## src/rtl/clock_pkg.sv

```systemverilog
// Shared widths, limits, source indices and alarm state type for the clock scheduler.
// Used by clock_time_scheduler and alarm_fsm.
package clock_pkg;

    localparam int SEC_W = 6;
    localparam int MIN_W = 6;
    localparam int HRS_W = 4;

    localparam logic [SEC_W-1:0] SEC_MAX = SEC_W'(59);
    localparam logic [MIN_W-1:0] MIN_MAX = MIN_W'(59);
    localparam logic [HRS_W-1:0] HRS_MAX = HRS_W'(11);

    // Request sources; a lower index means a higher service priority.
    localparam int N_SRC    = 6;
    localparam int SRC_TICK = 0;
    localparam int SRC_SEC  = 1;
    localparam int SRC_MIN  = 2;
    localparam int SRC_HRS  = 3;
    localparam int SRC_AL   = 4;
    localparam int SRC_TOG  = 5;

    typedef enum logic [1:0] {
        OFF     = 2'd0,
        ARMED   = 2'd1,
        RINGING = 2'd2
    } alarm_state_t;

    function automatic logic [SEC_W-1:0] inc_mod60(input logic [SEC_W-1:0] v);
        return (v == SEC_MAX) ? '0 : v + SEC_W'(1);
    endfunction

    function automatic logic [HRS_W-1:0] inc_mod12(input logic [HRS_W-1:0] v);
        return (v == HRS_MAX) ? '0 : v + HRS_W'(1);
    endfunction

endpackage

```

## src/rtl/alarm_fsm.sv

```systemverilog
// Alarm OFF/ARMED/RINGING state machine. With ALARM_TIMEOUT_EN defined, a ring
// counter returns RINGING to ARMED after RING_SECS serviced ticks.
import clock_pkg::*;

module alarm_fsm #(
    parameter int RING_SECS = 60
) (
    input  logic         clk,
    input  logic         reset,
    input  logic         toggle_srv,
    input  logic         tick_srv,
    input  logic         match,
    output alarm_state_t state,
    output logic         al_on,
    output logic         alarm
);

    alarm_state_t state_nx;

`ifdef ALARM_TIMEOUT_EN
    logic [6:0] ring_cnt, ring_cnt_nx, ring_inc;

    assign ring_inc = ring_cnt + 7'd1;

    always_ff @(posedge clk) begin
        if (reset) begin
            state    <= OFF;
            ring_cnt <= '0;
        end else begin
            state    <= state_nx;
            ring_cnt <= ring_cnt_nx;
        end
    end
`else
    // No ring counter in this build; the parameter only keeps the interface uniform.
    logic unused_ring_secs;
    assign unused_ring_secs = (RING_SECS != 0);

    always_ff @(posedge clk) begin
        // NOTE: state registers use non-blocking assignment so every flop samples pre-edge values.
        if (reset) state <= OFF;
        else       state <= state_nx;
    end
`endif

    always_comb begin
        // NOTE: every comb output gets a default first, so no path leaves it unassigned (no latch).
        state_nx = state;
`ifdef ALARM_TIMEOUT_EN
        ring_cnt_nx = ring_cnt;
`endif
        case (state)
            OFF: begin
                if (toggle_srv) state_nx = ARMED;
            end
            ARMED: begin
                if (toggle_srv) begin
                    state_nx = OFF;
                end else if (match) begin
                    state_nx = RINGING;
`ifdef ALARM_TIMEOUT_EN
                    ring_cnt_nx = '0;
`endif
                end
            end
            RINGING: begin
                if (toggle_srv) begin
                    state_nx = OFF;
                end
`ifdef ALARM_TIMEOUT_EN
                else if (tick_srv) begin
                    if (ring_inc == 7'(RING_SECS)) begin
                        state_nx    = ARMED;
                        ring_cnt_nx = '0;
                    end else begin
                        ring_cnt_nx = ring_inc;
                    end
                end
`endif
            end
            default: state_nx = OFF;
        endcase
    end

    assign al_on = (state == ARMED) || (state == RINGING);
    assign alarm = (state == RINGING);

`ifndef ALARM_TIMEOUT_EN
    logic unused_tick;
    assign unused_tick = tick_srv;
`endif

endmodule

```

## src/rtl/clock_time_scheduler.sv

```systemverilog
// Time/alarm register owner: captures tick and button pulses as sticky requests and
// services one per cycle by fixed priority. Optional ALARM_TIMEOUT_EN enables ring auto-stop.
import clock_pkg::*;

module clock_time_scheduler #(
    parameter int RING_SECS = 60,
    parameter int AL_STEP   = 10
) (
    input  logic             clk,
    input  logic             reset,
    input  logic             tick_1hz,
    input  logic             sec_adj,
    input  logic             min_adj,
    input  logic             hrs_adj,
    input  logic             al_adj,
    input  logic             al_toggle,
    output logic [SEC_W-1:0] seconds,
    output logic [MIN_W-1:0] minutes,
    output logic [HRS_W-1:0] hours,
    output logic [MIN_W-1:0] al_minutes,
    output logic [HRS_W-1:0] al_hours,
    output logic             al_on,
    output logic             alarm,
    output logic             busy,
    output logic             dropped
);

    logic [N_SRC-1:0] req, pending, pending_nx, grant;
    logic [SEC_W-1:0] sec_nx;
    logic [MIN_W-1:0] min_nx, al_min_nx;
    logic [HRS_W-1:0] hrs_nx, al_hrs_nx;
    logic [MIN_W:0]   al_sum;
    logic             match;
    alarm_state_t     al_state;

    assign req = {al_toggle, al_adj, hrs_adj, min_adj, sec_adj, tick_1hz};

    // Isolate the lowest set bit: bit 0 (tick) has the highest priority.
    assign grant      = pending & (~pending + N_SRC'(1));
    assign pending_nx = (pending & ~grant) | req;
    assign busy       = |pending;
    assign al_sum     = {1'b0, al_minutes} + (MIN_W+1)'(AL_STEP);

    always_comb begin
        sec_nx    = seconds;
        min_nx    = minutes;
        hrs_nx    = hours;
        al_min_nx = al_minutes;
        al_hrs_nx = al_hours;
        if (grant[SRC_TICK]) begin
            sec_nx = inc_mod60(seconds);
            if (seconds == SEC_MAX) begin
                min_nx = inc_mod60(minutes);
                if (minutes == MIN_MAX) hrs_nx = inc_mod12(hours);
            end
        end else if (grant[SRC_SEC]) begin
            sec_nx = inc_mod60(seconds);
        end else if (grant[SRC_MIN]) begin
            min_nx = inc_mod60(minutes);
        end else if (grant[SRC_HRS]) begin
            hrs_nx = inc_mod12(hours);
        end else if (grant[SRC_AL]) begin
            if (al_sum >= (MIN_W+1)'(60)) begin
                al_min_nx = MIN_W'(al_sum - (MIN_W+1)'(60));
                al_hrs_nx = inc_mod12(al_hours);
            end else begin
                al_min_nx = al_sum[MIN_W-1:0];
            end
        end
    end

    // Only a tick can ring the alarm; the alarm registers are stable during a tick service.
    assign match = grant[SRC_TICK] && (al_state == ARMED) && (sec_nx == '0)
                   && (min_nx == al_minutes) && (hrs_nx == al_hours);

    always_ff @(posedge clk) begin
        if (reset) begin
            pending    <= '0;
            dropped    <= 1'b0;
            seconds    <= '0;
            minutes    <= '0;
            hours      <= '0;
            al_minutes <= '0;
            al_hours   <= '0;
        end else begin
            pending    <= pending_nx;
            dropped    <= |(req & pending & ~grant);
            seconds    <= sec_nx;
            minutes    <= min_nx;
            hours      <= hrs_nx;
            al_minutes <= al_min_nx;
            al_hours   <= al_hrs_nx;
        end
    end

    alarm_fsm #(
        .RING_SECS (RING_SECS)
    ) u_alarm_fsm (
        .clk        (clk),
        .reset      (reset),
        .toggle_srv (grant[SRC_TOG]),
        .tick_srv   (grant[SRC_TICK]),
        .match      (match),
        .state      (al_state),
        .al_on      (al_on),
        .alarm      (alarm)
    );

endmodule

```

## config.mk

```make
export PLATFORM = asap7
export DESIGN_NAME = clock_time_scheduler
export DESIGN_NICKNAME = d
export VERILOG_FILES = /design/src/rtl/clock_pkg.sv /design/src/rtl/alarm_fsm.sv /design/src/rtl/clock_time_scheduler.sv
export SDC_FILE = /design/constraint.sdc
export NUM_CORES = 1
export LEC_CHECK = 0
export ABC_CLOCK_PERIOD_IN_PS = 380
export BUFFER_PORTS_ARGS = -buffer_cell BUFx4_ASAP7_75t_R
export CORE_MARGIN = 1
export CORE_UTILIZATION = 28
export CORNER = TC
export DETAILED_ROUTE_END_ITERATION = 7
export GPL_ROUTABILITY_DRIVEN = 0
export PLACE_DENSITY = 0.52
export SKIP_CTS_REPAIR_TIMING = 1
export SKIP_LAST_GASP = 1
export SLEW_MARGIN = 40
export SYNTH_ARGS = -nofsm -noshare
export SYNTH_HDL_FRONTEND = slang
export SYNTH_SLANG_ARGS = --single-unit
```

## constraint.sdc

```tcl
# times in ps, capacitances in fF
create_clock -name clk -period 380 [get_ports clk]
set_input_delay 38 -clock clk [delete_from_list [all_inputs] [get_ports clk]]
set_output_delay 38 -clock clk [all_outputs]
set_load 1 [all_outputs]
```

; ---- Word-level counts from Yosys, hierarchy flattened
; Cells that the tools add are included.
[word_totals]
register_bits = 35
latchBits = 0
ram_bits = 0
romBits = 0
output_inout_bits = 30
memories = 0
[classes]
add_sub_neg = 7
n_mul = 0
div_mod_pow = 0
n_lt_le_gt_ge = 1
n_eq_ne = 11
n_shift = 0
mux = 22
n_bitwise = 11
n_reduce_logical = 12
[ops]
columns = op, count
row1 = 6-bit two-way mux, 9
row2 = 4-bit two-way mux, 8
row3 = 6-bit AND, 4
row4 = "6-bit by 1-bit adder with 6-bit output, second input constant", 3
row5 = "6-bit == test, second input constant", 2
row6 = 6-bit inverter, 2
row7 = 6-bit OR reduction, 2
row8 = "4-bit by 1-bit adder with 4-bit output, second input constant", 2
row9 = "4-bit == test, second input constant", 2
row10 = 2-bit two-way mux, 4
row11 = "6-bit by 4-bit adder with 7-bit output, second input constant", 1
row12 = "7-bit by 6-bit >= comparator with 1-bit output, second input constant", 1
row13 = 6-bit == test, 1
row14 = 6-bit zero test, 1
row15 = 6-bit bitwise OR, 1
row16 = 2-bit one-hot mux with 3 select lines, 1
row17 = 6-bit AND reduction, 1
row18 = "6-bit subtractor, second input constant", 1
row19 = 5-bit AND reduction, 1
row20 = 4-bit == test, 1
row21 = 1-bit logical AND, 4
row22 = 1-bit inverter, 4
row23 = "3-bit inequality test, second input constant", 1
row24 = 3-bit AND reduction, 1
row25 = 6 further kinds, 6

; ---- Depth between registers and ports, before layout
; Gate-level depths: netlist (run 1).
[logic_depth]
ltp_word = 12
ltp_mapped = 8

; ---- By module
; Synthesis (run 1) repeated with hierarchy kept, for this count alone.
[hier_totals]
hier_cells = 237
area_unflattened_um2 = 28.927
[by_module_without_submodules]
columns = mod, n_inst, cells_per_inst, area_per_inst_um2, seq_area_each_um2
row1 = clock_time_scheduler, 1, 225, 27.279, 9.331
row2 = alarm_fsm, 1, 12, 1.648, 0.583

; ---- Worst setup path after synthesis (run 1)
; No wires, ideal clock.
[synth_timing]
kind = flip-flop to flip-flop
from = register minutes[0]
to = register u_alarm_fsm.state[1]
arrival_time_ps = 335.6
t_required_ps = 358.7
setup_slack_ps = 23.1
path_stages_with_launch = 8
path_buffers = 0
path_cell_list = DFFHQNx1 -> OR3x1 -> OR4x2 -> OA211x2 -> OR3x1 -> AO222x2 -> OR5x1 -> AOI211x1
[synth_between]
elab_chain_cells = 10
elab_cells_between_ends = 16
[synth_lines]
columns = item, line_no
row1 = "start, declared", clock_time_scheduler.sv:18  ; output logic [MIN_W-1:0] minutes,
row2 = "start signal, assigned", clock_time_scheduler.sv:89  ; minutes <= min_nx;
row3 = 6-bit by 1-bit adder with 6-bit output / 6-bit == test (equally long branches), "clock_pkg.sv:29, clock_time_scheduler.sv:54"
row4 = 6-bit two-way mux, clock_pkg.sv:29  ; return (v == SEC_MAX) ? '0 : v + SEC_W'(1);
row5 = 6-bit two-way mux, clock_time_scheduler.sv:58  ; end else if (grant[SRC_MIN]) begin
row6 = 6-bit two-way mux, clock_time_scheduler.sv:56  ; end else if (grant[SRC_SEC]) begin
row7 = 6-bit two-way mux, clock_time_scheduler.sv:50  ; if (grant[SRC_TICK]) begin
row8 = 6-bit == test, clock_time_scheduler.sv:74  ; && (min_nx == al_minutes) && (hrs_nx == al_hours);
row9 = 1-bit logical AND, clock_time_scheduler.sv:74
row10 = 1-bit logical AND (*), clock_time_scheduler.sv:74
row11 = 3-bit inequality test (no line) (*), n/a
row12 = 3-bit AND reduction (no line) (*), n/a
row13 = "end signal, assigned", alarm_fsm.sv:42  ; else state <= state_nx;
row14 = "end, declared", alarm_fsm.sv:13  ; output alarm_state_t state,
; Every way passes the cells marked *; elsewhere a longest branch is shown, timed or not.
; A chain may end at the register's enable or synchronous reset.

; ---- Final worst setup path (run 1)
[layout_timing]
from = register seconds[3]
to = register u_alarm_fsm.state[0]
[layout_between]
elab_chain_cells = 10
elab_cells_between_ends = 17
[layout_lines]
columns = item, line_no
row1 = "start, declared", clock_time_scheduler.sv:17  ; output logic [SEC_W-1:0] seconds,
row2 = "start signal, assigned", clock_time_scheduler.sv:88  ; seconds <= sec_nx;
row3 = 6-bit by 1-bit adder with 6-bit output / 6-bit == test (equally long branches), "clock_pkg.sv:29, clock_time_scheduler.sv:52"
row4 = 6-bit two-way mux, clock_pkg.sv:29
row5 = 6-bit two-way mux, clock_time_scheduler.sv:56
row6 = 6-bit two-way mux, clock_time_scheduler.sv:50
row7 = 6-bit zero test, clock_time_scheduler.sv:73  ; assign match = grant[SRC_TICK] && (al_state == ARMED) && (sec_nx == '0)
row8 = 1-bit logical AND, clock_time_scheduler.sv:73
row9 = 1-bit logical AND, clock_time_scheduler.sv:74
row10 = 1-bit logical AND (*), clock_time_scheduler.sv:74
row11 = 3-bit inequality test (no line) (*), n/a
row12 = 3-bit AND reduction (no line) (*), n/a
; Marked as above.

==> results_dict.tcl, run 1 <==
set metrics [dict create \
    finalNonFillerCells 396 \
    wl_m4_um 49 \
    final_min_period_over_clock_period 0.927 \
    post-route-worst-setup-slack_ps 27.6 \
    arrival_ps 404 \
    grt_remaining_overflow 0 \
    n_antenna_cell 0 \
    max-cap-violations 0 \
    layout.filler_cells 581 \
    synth_top_area_frac 0.303 \
    synthesized_area_fraction_occupied_by_ao_oa_aoi_and_oai_cells 0.232 \
    wirelength_um 731 \
    wl_m2_um 324 \
    syn-num-nets 283 \
    path_clk_slew_ps 23 \
    syn-mean-instance-area_um2 0.119 \
    slew_violations 0 \
    buffer_ports.inserted 36 \
    totalNegativeSetupSlack_ps 0 \
    chipWidth_um 12.8 \
    netSwitchingPower_uw 58.6 \
    pleak_uw 0.0397 \
    detailroute.wirelength.m3_um 341 \
    seq_area_frac_synth 0.303 \
    synthTopCellsByArea "DFFHQNx1_ASAP7_75t_R (30%), OR3x1_ASAP7_75t_R (5.9%), XNOR2x2_ASAP7_75t_R (4.9%)" \
    drt_first_iter_violations 58 \
    crit_path_start_kind "flop" \
    route.detailed.wl_per_inst_um 1.85 \
    critical_path_class "reg2reg" \
    r2r-start "seconds[3]" \
    dp_hpwl_um 584 \
    crit-reg2reg-capture "u_alarm_fsm.state[0]" \
    synthesis.yosys.warnings 1 \
    synthArstFlopShare 0 \
    multi_input_area_um2 19.9 \
    power_frac_clock 0.331 \
    area_growth_syn_to_fin_pct 21.1 \
    power-per-cell-area_nw_per_um2 5720 \
    initial_core_utilization 0.289 \
    setup_repair_after_global_routing_missed_its_margin "false" \
    io-pin-count 38 \
    post_route_cells_drive_above_1_share 0.387 \
    cp-startpoint "seconds[3]" \
    layout_commonest_cell "BUFx4_ASAP7_75t_R" \
    dr_total_vias 2538 \
    post_detailed_route_drc_marker_count 0 \
    placed_cells 388 \
    fp.dieH_um 12.8 \
    yosys.area_share.simple 0.317 \
    seq_power_share 0.506 \
    worst_setup_endpoint "u_alarm_fsm.state[0]" \
    synth.largest_area_cell "DFFHQNx1_ASAP7_75t_R" \
    min_delay_path_depth 2 \
    switching_share 0.259 \
    synth-adder-area-share 0.00624 \
    synth.ff_latch_count 34 \
    row_count 39 \
    first_global_vias 2344 \
    rr_worst_depth 8 \
    worstSkewPairLatency_ps 55 \
    grt_max_degree 14 \
    tightestPinTransition_ps 99.8 \
    syn-cell-area_um2 32.7 \
    grt_pass1_wl_um 1150 \
    ys.flop_type "DFFHQNx1_ASAP7_75t_R" \
    critPathMaxFanout 10 \
    core_region_area_um2 113 \
    viasPerCell 6.41 \
    finalNetCount 326 \
    cts-root-to-sink-buffers 2 \
    slew-limit-headroom 0.688 \
    synth_comb_area_leader "simple AND/OR/NAND/NOR gates" \
    detailedPlace.worstSlack_ps 28.2 \
    grt.total_usage 0.0547 \
    ff_latch_area_um2 9.91 \
    finalInstanceArea_um2 39.6 \
    r2r_setup_slack_ps 28 \
    drtPass1Iterations 3 \
    peakVddDrop_mv 1.52 \
    cp.required_ps 431 \
    maximum_operating_frequency_ghz 2.84 \
    crit_path_end_kind "flop" \
    numCtsBuffers 5 \
    whs_ps 8.03 \
    postSynthCellCount 274 \
    ant_nets 0 \
    fp.dieArea_um2 164 \
    worst_hold_startpoint "reset" \
    period_minus_slack_ps 352 \
    layout_common_cells "BUFx4_ASAP7_75t_R (41), INVx1_ASAP7_75t_R (36), DFFHQNx1_ASAP7_75t_R (34), OR3x1_ASAP7_75t_R (22), NAND2x1_ASAP7_75t_R (18)" \
    hold_viol_final 0 \
    yosysUniqueCellTypes 38 \
    power_frac_comb 0.163 \
    post_dp_cell_area_um2 38.8 \
    final-setup-viol-count 0 \
    outcome "finished clean" \
    tritoncts "built" \
    hold_class "in2reg" \
    numClockSinks 34 \
    p_int_uw 168 \
    cts-htree-levels 2 \
    xor_and_xnor_fraction_of_the_mapped_netlist_area 0.0539 \
    maximum_clock_skew_at_final_layout_ps 3.42 \
    root_buffer "BUFx4_ASAP7_75t_R" \
]
==> area by class of cell <==
cell class	count	area share
Timing Repair Buffer	49	0.121
Clock buffer	8	0.0217
Inverter	39	0.0445
Sequential cell	34	0.250
Multi-Input combinational cell	187	0.503
Tie cell	1	0.00110
Tap cell	78	0.0574
==> cells in the mapped netlist, types with 2 or more instances <==
master                instances
INVx2_ASAP7_75t_R             2
AO32x1_ASAP7_75t_R            3
NAND3x1_ASAP7_75t_R           2
DFFHQNx1_ASAP7_75t_R         34
AND3x1_ASAP7_75t_R           16
AND4x1_ASAP7_75t_R            3
OR2x2_ASAP7_75t_R             5
AO221x1_ASAP7_75t_R           2
OA211x2_ASAP7_75t_R           9
NAND2x1_ASAP7_75t_R          18
AO22x1_ASAP7_75t_R            2
INVx1_ASAP7_75t_R            36
OR5x1_ASAP7_75t_R             3
AO21x1_ASAP7_75t_R           14
NOR2x1_ASAP7_75t_R           12
AND5x1_ASAP7_75t_R            4
OR4x1_ASAP7_75t_R             7
AND2x2_ASAP7_75t_R           16
XNOR2x2_ASAP7_75t_R          10
OA22x2_ASAP7_75t_R            2
NOR3x1_ASAP7_75t_R            2
OA31x2_ASAP7_75t_R            3
OAI21x1_ASAP7_75t_R           4
OR3x1_ASAP7_75t_R            22
OA21x2_ASAP7_75t_R           14
BUFx2_ASAP7_75t_R            11
AOI211x1_ASAP7_75t_R          2
AOI21x1_ASAP7_75t_R           6
==> kinds of logic (layout without fill, tap and decap cells) <==
group | count (synthesis) | count (layout)
simple gates | 111 | 111
compound gates | 64 | 64
buf+inv | 52 | 96
flops | 34 | 34
xor+xnor | 11 | 11
fa+ha+maj | 1 | 1
other cells | 1 | 1
==> worst max-delay path: stages, from the launching register on <==
cell and delay (ps):
DFFHQNx1_ASAP7_75t_R 55, OR3x1_ASAP7_75t_R 43, OR4x1_ASAP7_75t_R 46, BUFx3_ASAP7_75t_R 30, OA33x2_ASAP7_75t_R 42, XNOR2x2_ASAP7_75t_R 34, XNOR2x2_ASAP7_75t_R 38, OR4x1_ASAP7_75t_R 36
OA21x2_ASAP7_75t_R 25
==> worst min path at each step <==
stage	slack, ps	to
global placement	69	pending[0]
finish	8	al_minutes[4]
CTS	7	pending[0]
detailed placement	69	pending[0]
global route	5	pending[0]
floorplan	43	pending[4]
==> metal layers <==
layer  vias to the layer above  share of wire  global-route usage
M3                         112           0.47               0.107
M7                           -              0                   0
M4                          22          0.067              0.0146
M6                           0              0                   0
M2                        1368           0.44               0.130
M5                           0          0.022              0.0143
M1                        1036              -                   -
==> sequential cells by signal, summed over array words and instances, names as in the netlist <==
register,cells
hours,4
al_minutes,5
dropped,1
pending,6
u_alarm_fsm.state,2
al_hours,4
minutes,6
seconds,6
==> stage by stage <==
step           utilization  total power, µW
5_1_grt              0.350              234
6_report             0.350              226
3_5_place_dp         0.342              156
3_3_place_gp         0.342              156
2_1_floorplan            -              145
4_1_cts              0.350              228
==> power by group through the flow <==
stage | Combinational [µW] | Sequential (µW) | Clock, µW
after floorplan | 27.1 | 118 | 0
after global placement | 37.2 | 119 | 0
after detailed placement | 37.0 | 119 | 0
after CTS | 37.2 | 115 | 76.1
after global routing | 38.9 | 115 | 79.8
final | 36.9 | 115 | 75.0
Note: power is estimated with default switching activity, not from simulation.
==> run 2, diff against run 1 <==
CORE_UTILIZATION = 30   (was 28)
PLACE_DENSITY = 0.54   (was 0.52)
==> run 2 against run 1 <==
  * Setup slack lost 12 ps
  * Design area grew 0.29%
  * Power grew 8.0%
  * Sequential cell count is the same
  * Register-to-register slack lost 12 ps
  * Non-clock buffer count shrank 1
  * Core utilization grew 2.3 points
  * Critical path type unchanged
==> results_dict.tcl, run 2 (synthesis results as in run 1) <==
set metrics [dict create \
    outcome "finished clean" \
    cts-htree-levels 2 \
    detailedPlace.worstSlack_ps 21.6 \
    n_antenna_cell 0 \
    period_minus_slack_ps 365 \
    slew_violations 0 \
    grt_max_degree 19 \
    hold_viol_final 0 \
    grt_remaining_overflow 0 \
    dp_hpwl_um 574 \
    fp.dieH_um 12.4 \
    numClockSinks 34 \
    crit_path_end_kind "flop" \
    peakVddDrop_mv 1.82 \
    io-pin-count 38 \
    post-route-worst-setup-slack_ps 15.4 \
    final-setup-viol-count 0 \
    fp.dieArea_um2 155 \
    tightestPinTransition_ps 134 \
    chipWidth_um 12.4 \
    path_clk_slew_ps 36 \
    setup_repair_after_global_routing_missed_its_margin "false" \
    power_frac_clock 0.382 \
    worstSkewPairLatency_ps 53 \
    viasPerCell 6.68 \
    first_global_vias 2417 \
    hold_class "in2reg" \
    numCtsBuffers 5 \
    pleak_uw 0.0400 \
    root_buffer "BUFx2_ASAP7_75t_R" \
    seq_power_share 0.467 \
    initial_core_utilization 0.307 \
    ant_nets 0 \
    crit_path_start_kind "flop" \
    wirelength_um 726 \
    grt_pass1_wl_um 1160 \
    dr_total_vias 2626 \
    finalNetCount 325 \
    route.detailed.wl_per_inst_um 1.85 \
    layout.filler_cells 545 \
    grt.total_usage 0.0590 \
    post_detailed_route_drc_marker_count 0 \
    maximum_operating_frequency_ghz 2.74 \
    arrival_ps 402 \
    critical_path_class "reg2reg" \
    cts-root-to-sink-buffers 2 \
    worst_hold_startpoint "tick_1hz" \
    buffer_ports.inserted 36 \
    critPathMaxFanout 6 \
    area_growth_syn_to_fin_pct 21.5 \
    power-per-cell-area_nw_per_um2 6150 \
    final_min_period_over_clock_period 0.959 \
    placed_cells 385 \
    r2r-start "seconds[3]" \
    finalNonFillerCells 393 \
    ff_latch_area_um2 9.91 \
    netSwitchingPower_uw 60.1 \
    drtPass1Iterations 3 \
    largest_regs "minutes x6, pending x6, seconds x6" \
    tritoncts "built" \
    row_count 38 \
    power_frac_comb 0.151 \
    layout_common_cells "INVx1_ASAP7_75t_R (36), BUFx4_ASAP7_75t_R (36), DFFHQNx1_ASAP7_75t_R (34), OR3x1_ASAP7_75t_R (22), NAND2x1_ASAP7_75t_R (18)" \
    max-cap-violations 0 \
    switching_share 0.246 \
    core_region_area_um2 106 \
    cp.required_ps 418 \
    totalNegativeSetupSlack_ps 0 \
    drt_first_iter_violations 86 \
    slew-limit-headroom 0.582 \
    maximum_clock_skew_at_final_layout_ps 4.92 \
    p_int_uw 184 \
    multi_input_area_um2 19.9 \
    cp-startpoint "seconds[3]" \
    post_route_cells_drive_above_1_share 0.385 \
]
## run 2: power groups by stage
stage	combinational [µW]	clock [µW]	sequential (µW)
after floorplan	27.1	0	118
after global placement	37.1	0	119
after detailed placement	37.1	0	119
after CTS	37.2	94.7	114
after global routing	38.7	97.4	115
final	37.0	93.4	114
## run 2: final timing paths
kind | depth (start not counted) | slack, ps | endpoint
setup / recovery | 7 | 15 | u_alarm_fsm.state[1]
hold / removal | 2 | 5 | pending[0]
setup reg to reg | 7 | 15 | u_alarm_fsm.state[1]
hold reg to reg | 2 | 69 | al_minutes[5]
## run 2: worst max-delay path, stage by stage, from the launching register on
cell and delay (ps):
DFFHQNx1_ASAP7_75t_R 60, OR3x1_ASAP7_75t_R 43, OR4x1_ASAP7_75t_R 59, OA211x2_ASAP7_75t_R 44, OR3x1_ASAP7_75t_R 31, AO222x2_ASAP7_75t_R 41
OR5x1_ASAP7_75t_R 53, AOI211x1_ASAP7_75t_R 17
## run 2: through the flow
stage	util	hold WS, ps	power (µW)	area [µm²]
2_1_floorplan	-	43.1	145	32.7
6_report	0.373	5.19	245	39.7
4_1_cts	0.373	4.17	246	39.7
5_1_grt	0.373	1.45	251	39.7
3_3_place_gp	0.363	68.6	156	38.6
3_5_place_dp	0.363	68.7	156	38.6
## run 2: area by class of cell
class / instances / share of cell area
Multi-Input combinational cell: 187 / 0.502
Tap cell: 76 / 0.0558
Clock buffer: 8 / 0.0283
Inverter: 39 / 0.0444
Sequential cell: 34 / 0.250
Tie cell: 1 / 0.00110
Timing Repair Buffer: 48 / 0.119
## run 2: per-layer routing
| metal | part of all wire | vias up | wire (µm) | global-route usage |
|---|---|---|---|---|
| M1 | - | 1035 | - | - |
| M2 | 0.42 | 1429 | 304 | 0.137 |
| M3 | 0.46 | 136 | 337 | 0.113 |
| M4 | 0.076 | 26 | 55 | 0.0189 |
| M5 | 0.039 | 0 | 28 | 0.0199 |
| M6 | 0 | 0 | 0 | 0 |
| M7 | 0 | - | 0 | 0 |
==> run 3, diff against run 2 <==
ABC_AREA = 1   (was not set)
CELL_PAD_IN_SITES_DETAIL_PLACEMENT = 1   (was not set)
CELL_PAD_IN_SITES_GLOBAL_PLACEMENT = 1   (was not set)
PLACE_DENSITY = 0.64   (was 0.54)
==> run 3 against run 2 <==
  * Maximum frequency up 3.9%
  * Via count decreased by 2.9%
  * Clock power up 12%
  * Wire length rose by 1.2%
  * Die area grew 9.9%
  * Synthesized area increased by 12%
  * Count of clock-buffer cells in the layout is the same
==> results_dict.tcl, run 3 <==
set metrics [dict create \
    power_frac_clock 0.389 \
    gr_layer_usage_m3 0.105 \
    cts-root-to-sink-buffers 2 \
    cp_slowest_stage_delay_ps 70 \
    final_min_period_over_clock_period 0.923 \
    p_int_uw 197 \
    period_minus_slack_ps 351 \
    path_clk_slew_ps 22 \
    placed_cells 420 \
    layout_common_cells "INVx1_ASAP7_75t_R (50), BUFx4_ASAP7_75t_R (41), NAND2x1_ASAP7_75t_R (39), NOR2x1_ASAP7_75t_R (34), DFFHQNx1_ASAP7_75t_R (34)" \
    syn-mean-instance-area_um2 0.116 \
    peakVddDrop_mv 2.19 \
    synthTopCellsByArea "DFFHQNx1_ASAP7_75t_R (27%), NAND2x1_ASAP7_75t_R (9.3%), NOR2x1_ASAP7_75t_R (8.1%)" \
    max-cap-violations 0 \
    synthMostInstantiatedCell "INVx1_ASAP7_75t_R" \
    post_detailed_route_drc_marker_count 0 \
    synth_top_area_frac 0.271 \
    cp.required_ps 432 \
    grt_remaining_overflow 0 \
    area_growth_syn_to_fin_pct 17.9 \
    totalNegativeSetupSlack_ps 0 \
    crit_path_start_kind "flop" \
    tightestPinTransition_ps 72.9 \
    grt_most_used_layer "M2" \
    netSwitchingPower_uw 72.0 \
    maximum_clock_skew_at_final_layout_ps 3.38 \
    worstSkewPairLatency_ps 56 \
    numCtsBuffers 5 \
    hold_viol_final 0 \
    grt_max_degree 26 \
    wirelength_um 735 \
    row_count 40 \
    critPathMaxFanout 11 \
    viasPerCell 5.92 \
    dr_total_vias 2550 \
    synth.largest_area_cell "DFFHQNx1_ASAP7_75t_R" \
    setup_repair_after_global_routing_missed_its_margin "false" \
    numClockSinks 34 \
    grt_pass1_wl_um 1190 \
    buffer_ports.inserted 36 \
    outcome "finished clean" \
    synth_top_cells_by_count "INVx1_ASAP7_75t_R (50), NAND2x1_ASAP7_75t_R (39), DFFHQNx1_ASAP7_75t_R (34), NOR2x1_ASAP7_75t_R (34), OAI21x1_ASAP7_75t_R (22)" \
    final-setup-viol-count 0 \
    power-per-cell-area_nw_per_um2 6240 \
    power.total_uw 269 \
    io-pin-count 38 \
    crit_path_frequent_cell "NAND2x1_ASAP7_75t_R" \
    ys.flop_type "DFFHQNx1_ASAP7_75t_R" \
    largest_regs "minutes x6, pending x6, seconds x6" \
    cts-htree-levels 2 \
    chipWidth_um 13.0 \
    whs_ps 8.57 \
    tritoncts "built" \
    synthesis.yosys.warnings 1 \
    initial_core_utilization 0.307 \
    xor_and_xnor_fraction_of_the_mapped_netlist_area 0.0219 \
    path_buf_inv 1 \
    arrival_ps 403 \
    hold_class "in2reg" \
    core_region_area_um2 119 \
    crit_path_end_kind "flop" \
    slew_violations 0 \
    layout_commonest_cell "INVx1_ASAP7_75t_R" \
    fp.dieArea_um2 170 \
    yosys.area_share.simple 0.380 \
    critPathSlowestCell "DFFHQNx1_ASAP7_75t_R" \
    syn-cell-area_um2 36.6 \
    critical_path_class "reg2reg" \
    drtPass1Iterations 2 \
    synth_comb_area_leader "simple AND/OR/NAND/NOR gates" \
    finalNetCount 359 \
    n_antenna_cell 0 \
    ant_nets 0 \
    gr-usage-m2 0.133 \
    route.detailed.wl_per_inst_um 1.71 \
    dp_hpwl_um 609 \
    power_frac_comb 0.181 \
    drt_first_iter_violations 49 \
    yosysUniqueCellTypes 31 \
    synthArstFlopShare 0 \
    synth-adder-area-share 0.00558 \
    synth.ff_latch_count 34 \
    global_route.usage.m4 0.0171 \
    seq_area_frac_synth 0.271 \
    pleak_uw 0.0399 \
    synthesized_area_fraction_occupied_by_ao_oa_aoi_and_oai_cells 0.218 \
    switching_share 0.268 \
    maximum_operating_frequency_ghz 2.85 \
    grt.total_usage 0.0557 \
    finalNonFillerCells 431 \
    layout.core_utilization 0.363 \
    critical_path.top_delay_family "simple AND/OR/NAND/NOR gates" \
    post_route_cells_drive_above_1_share 0.276 \
    syn-num-nets 324 \
    first_global_vias 2475 \
    fp.dieH_um 13.0 \
    seq_power_share 0.430 \
    critical_path.cell_chain "NAND2x2 -> NOR2x1 -> AOI21x1 -> XOR2x2 -> NAND2x1 -> NOR2x1 -> NAND2x1 -> NOR2x1 -> NAND2x1 -> INVx1 -> NAND2x1 -> AOI21x1" \
    root_buffer "BUFx4_ASAP7_75t_R" \
    slew-limit-headroom 0.772 \
    postSynthCellCount 315 \
]
[run 3: cell types whose count changed in the layout (fill, tap and decap cells not counted), moves of 8 or more]
cell	previous run	this run
NOR2x1_ASAP7_75t_R	12	34
NAND2x1_ASAP7_75t_R	18	39
OAI21x1_ASAP7_75t_R	4	22
OR3x1_ASAP7_75t_R	22	5
AOI21x1_ASAP7_75t_R	6	20
INVx1_ASAP7_75t_R	36	50
AND2x2_ASAP7_75t_R	16	6
XNOR2x2_ASAP7_75t_R	10	0
BUFx3_ASAP7_75t_R	12	4
NAND3x1_ASAP7_75t_R	2	10
[run 3: cells by family (layout without fill, tap and decap cells)]
logic type	after synthesis	after routing
xor gates and xnor gates	5	5
AOI/OAI and AO/OA	71	71
and+or+nand+nor	134	134
other	1	1
adders and majority gates	1	1
buffers and inverters	69	105
DFF	34	34
[run 3: layout make-up]
| class | count | area [µm²] |
|---|---|---|
| tie cells | 1 | 0.0437 |
| clock buffers | 8 | 1.27 |
| fillers | 749 | 75.8 |
| flip-flops and latches | 34 | 9.91 |
| repair buffers | 41 | 4.17 |
| multi-input cells | 211 | 22.9 |
| well taps | 80 | 2.33 |
| inverters | 56 | 2.55 |
[run 3: power groups by stage]
stage | combinational (µW) | sequential, µW | clock [µW]
2_1_floorplan | 41.5 | 118 | 0
3_3_place_gp | 48.2 | 120 | 0
3_5_place_dp | 48.3 | 120 | 0
4_1_cts | 48.5 | 116 | 107
5_1_grt | 51.4 | 116 | 110
6_report | 48.7 | 116 | 105
[run 3: worst paths after layout]
check	from	slack, ps	to	cells after the start
min	tick_1hz	9	pending[0]	2
min reg2reg	al_minutes[2]	60	al_minutes[2]	1
max reg2reg	pending[1]	29	u_alarm_fsm.state[1]	12
max	pending[1]	29	u_alarm_fsm.state[1]	12
[run 3: metrics by stage]
step                setup WS, ps  area (µm²)
CTS                         29.1        42.8
finish                      29.2        43.1
global placement            28.3        41.6
global route                14.5        43.1
floorplan                   55.0        36.6
detailed placement          26.3        41.6
[run 3: layer usage]
layer,wire (µm),vias to the layer above,share of wire
M7,0,-,0
M6,0,0,0
M5,23,0,0.031
M4,39,23,0.053
M3,336,80,0.46
M2,336,1386,0.46
M1,-,1061,-
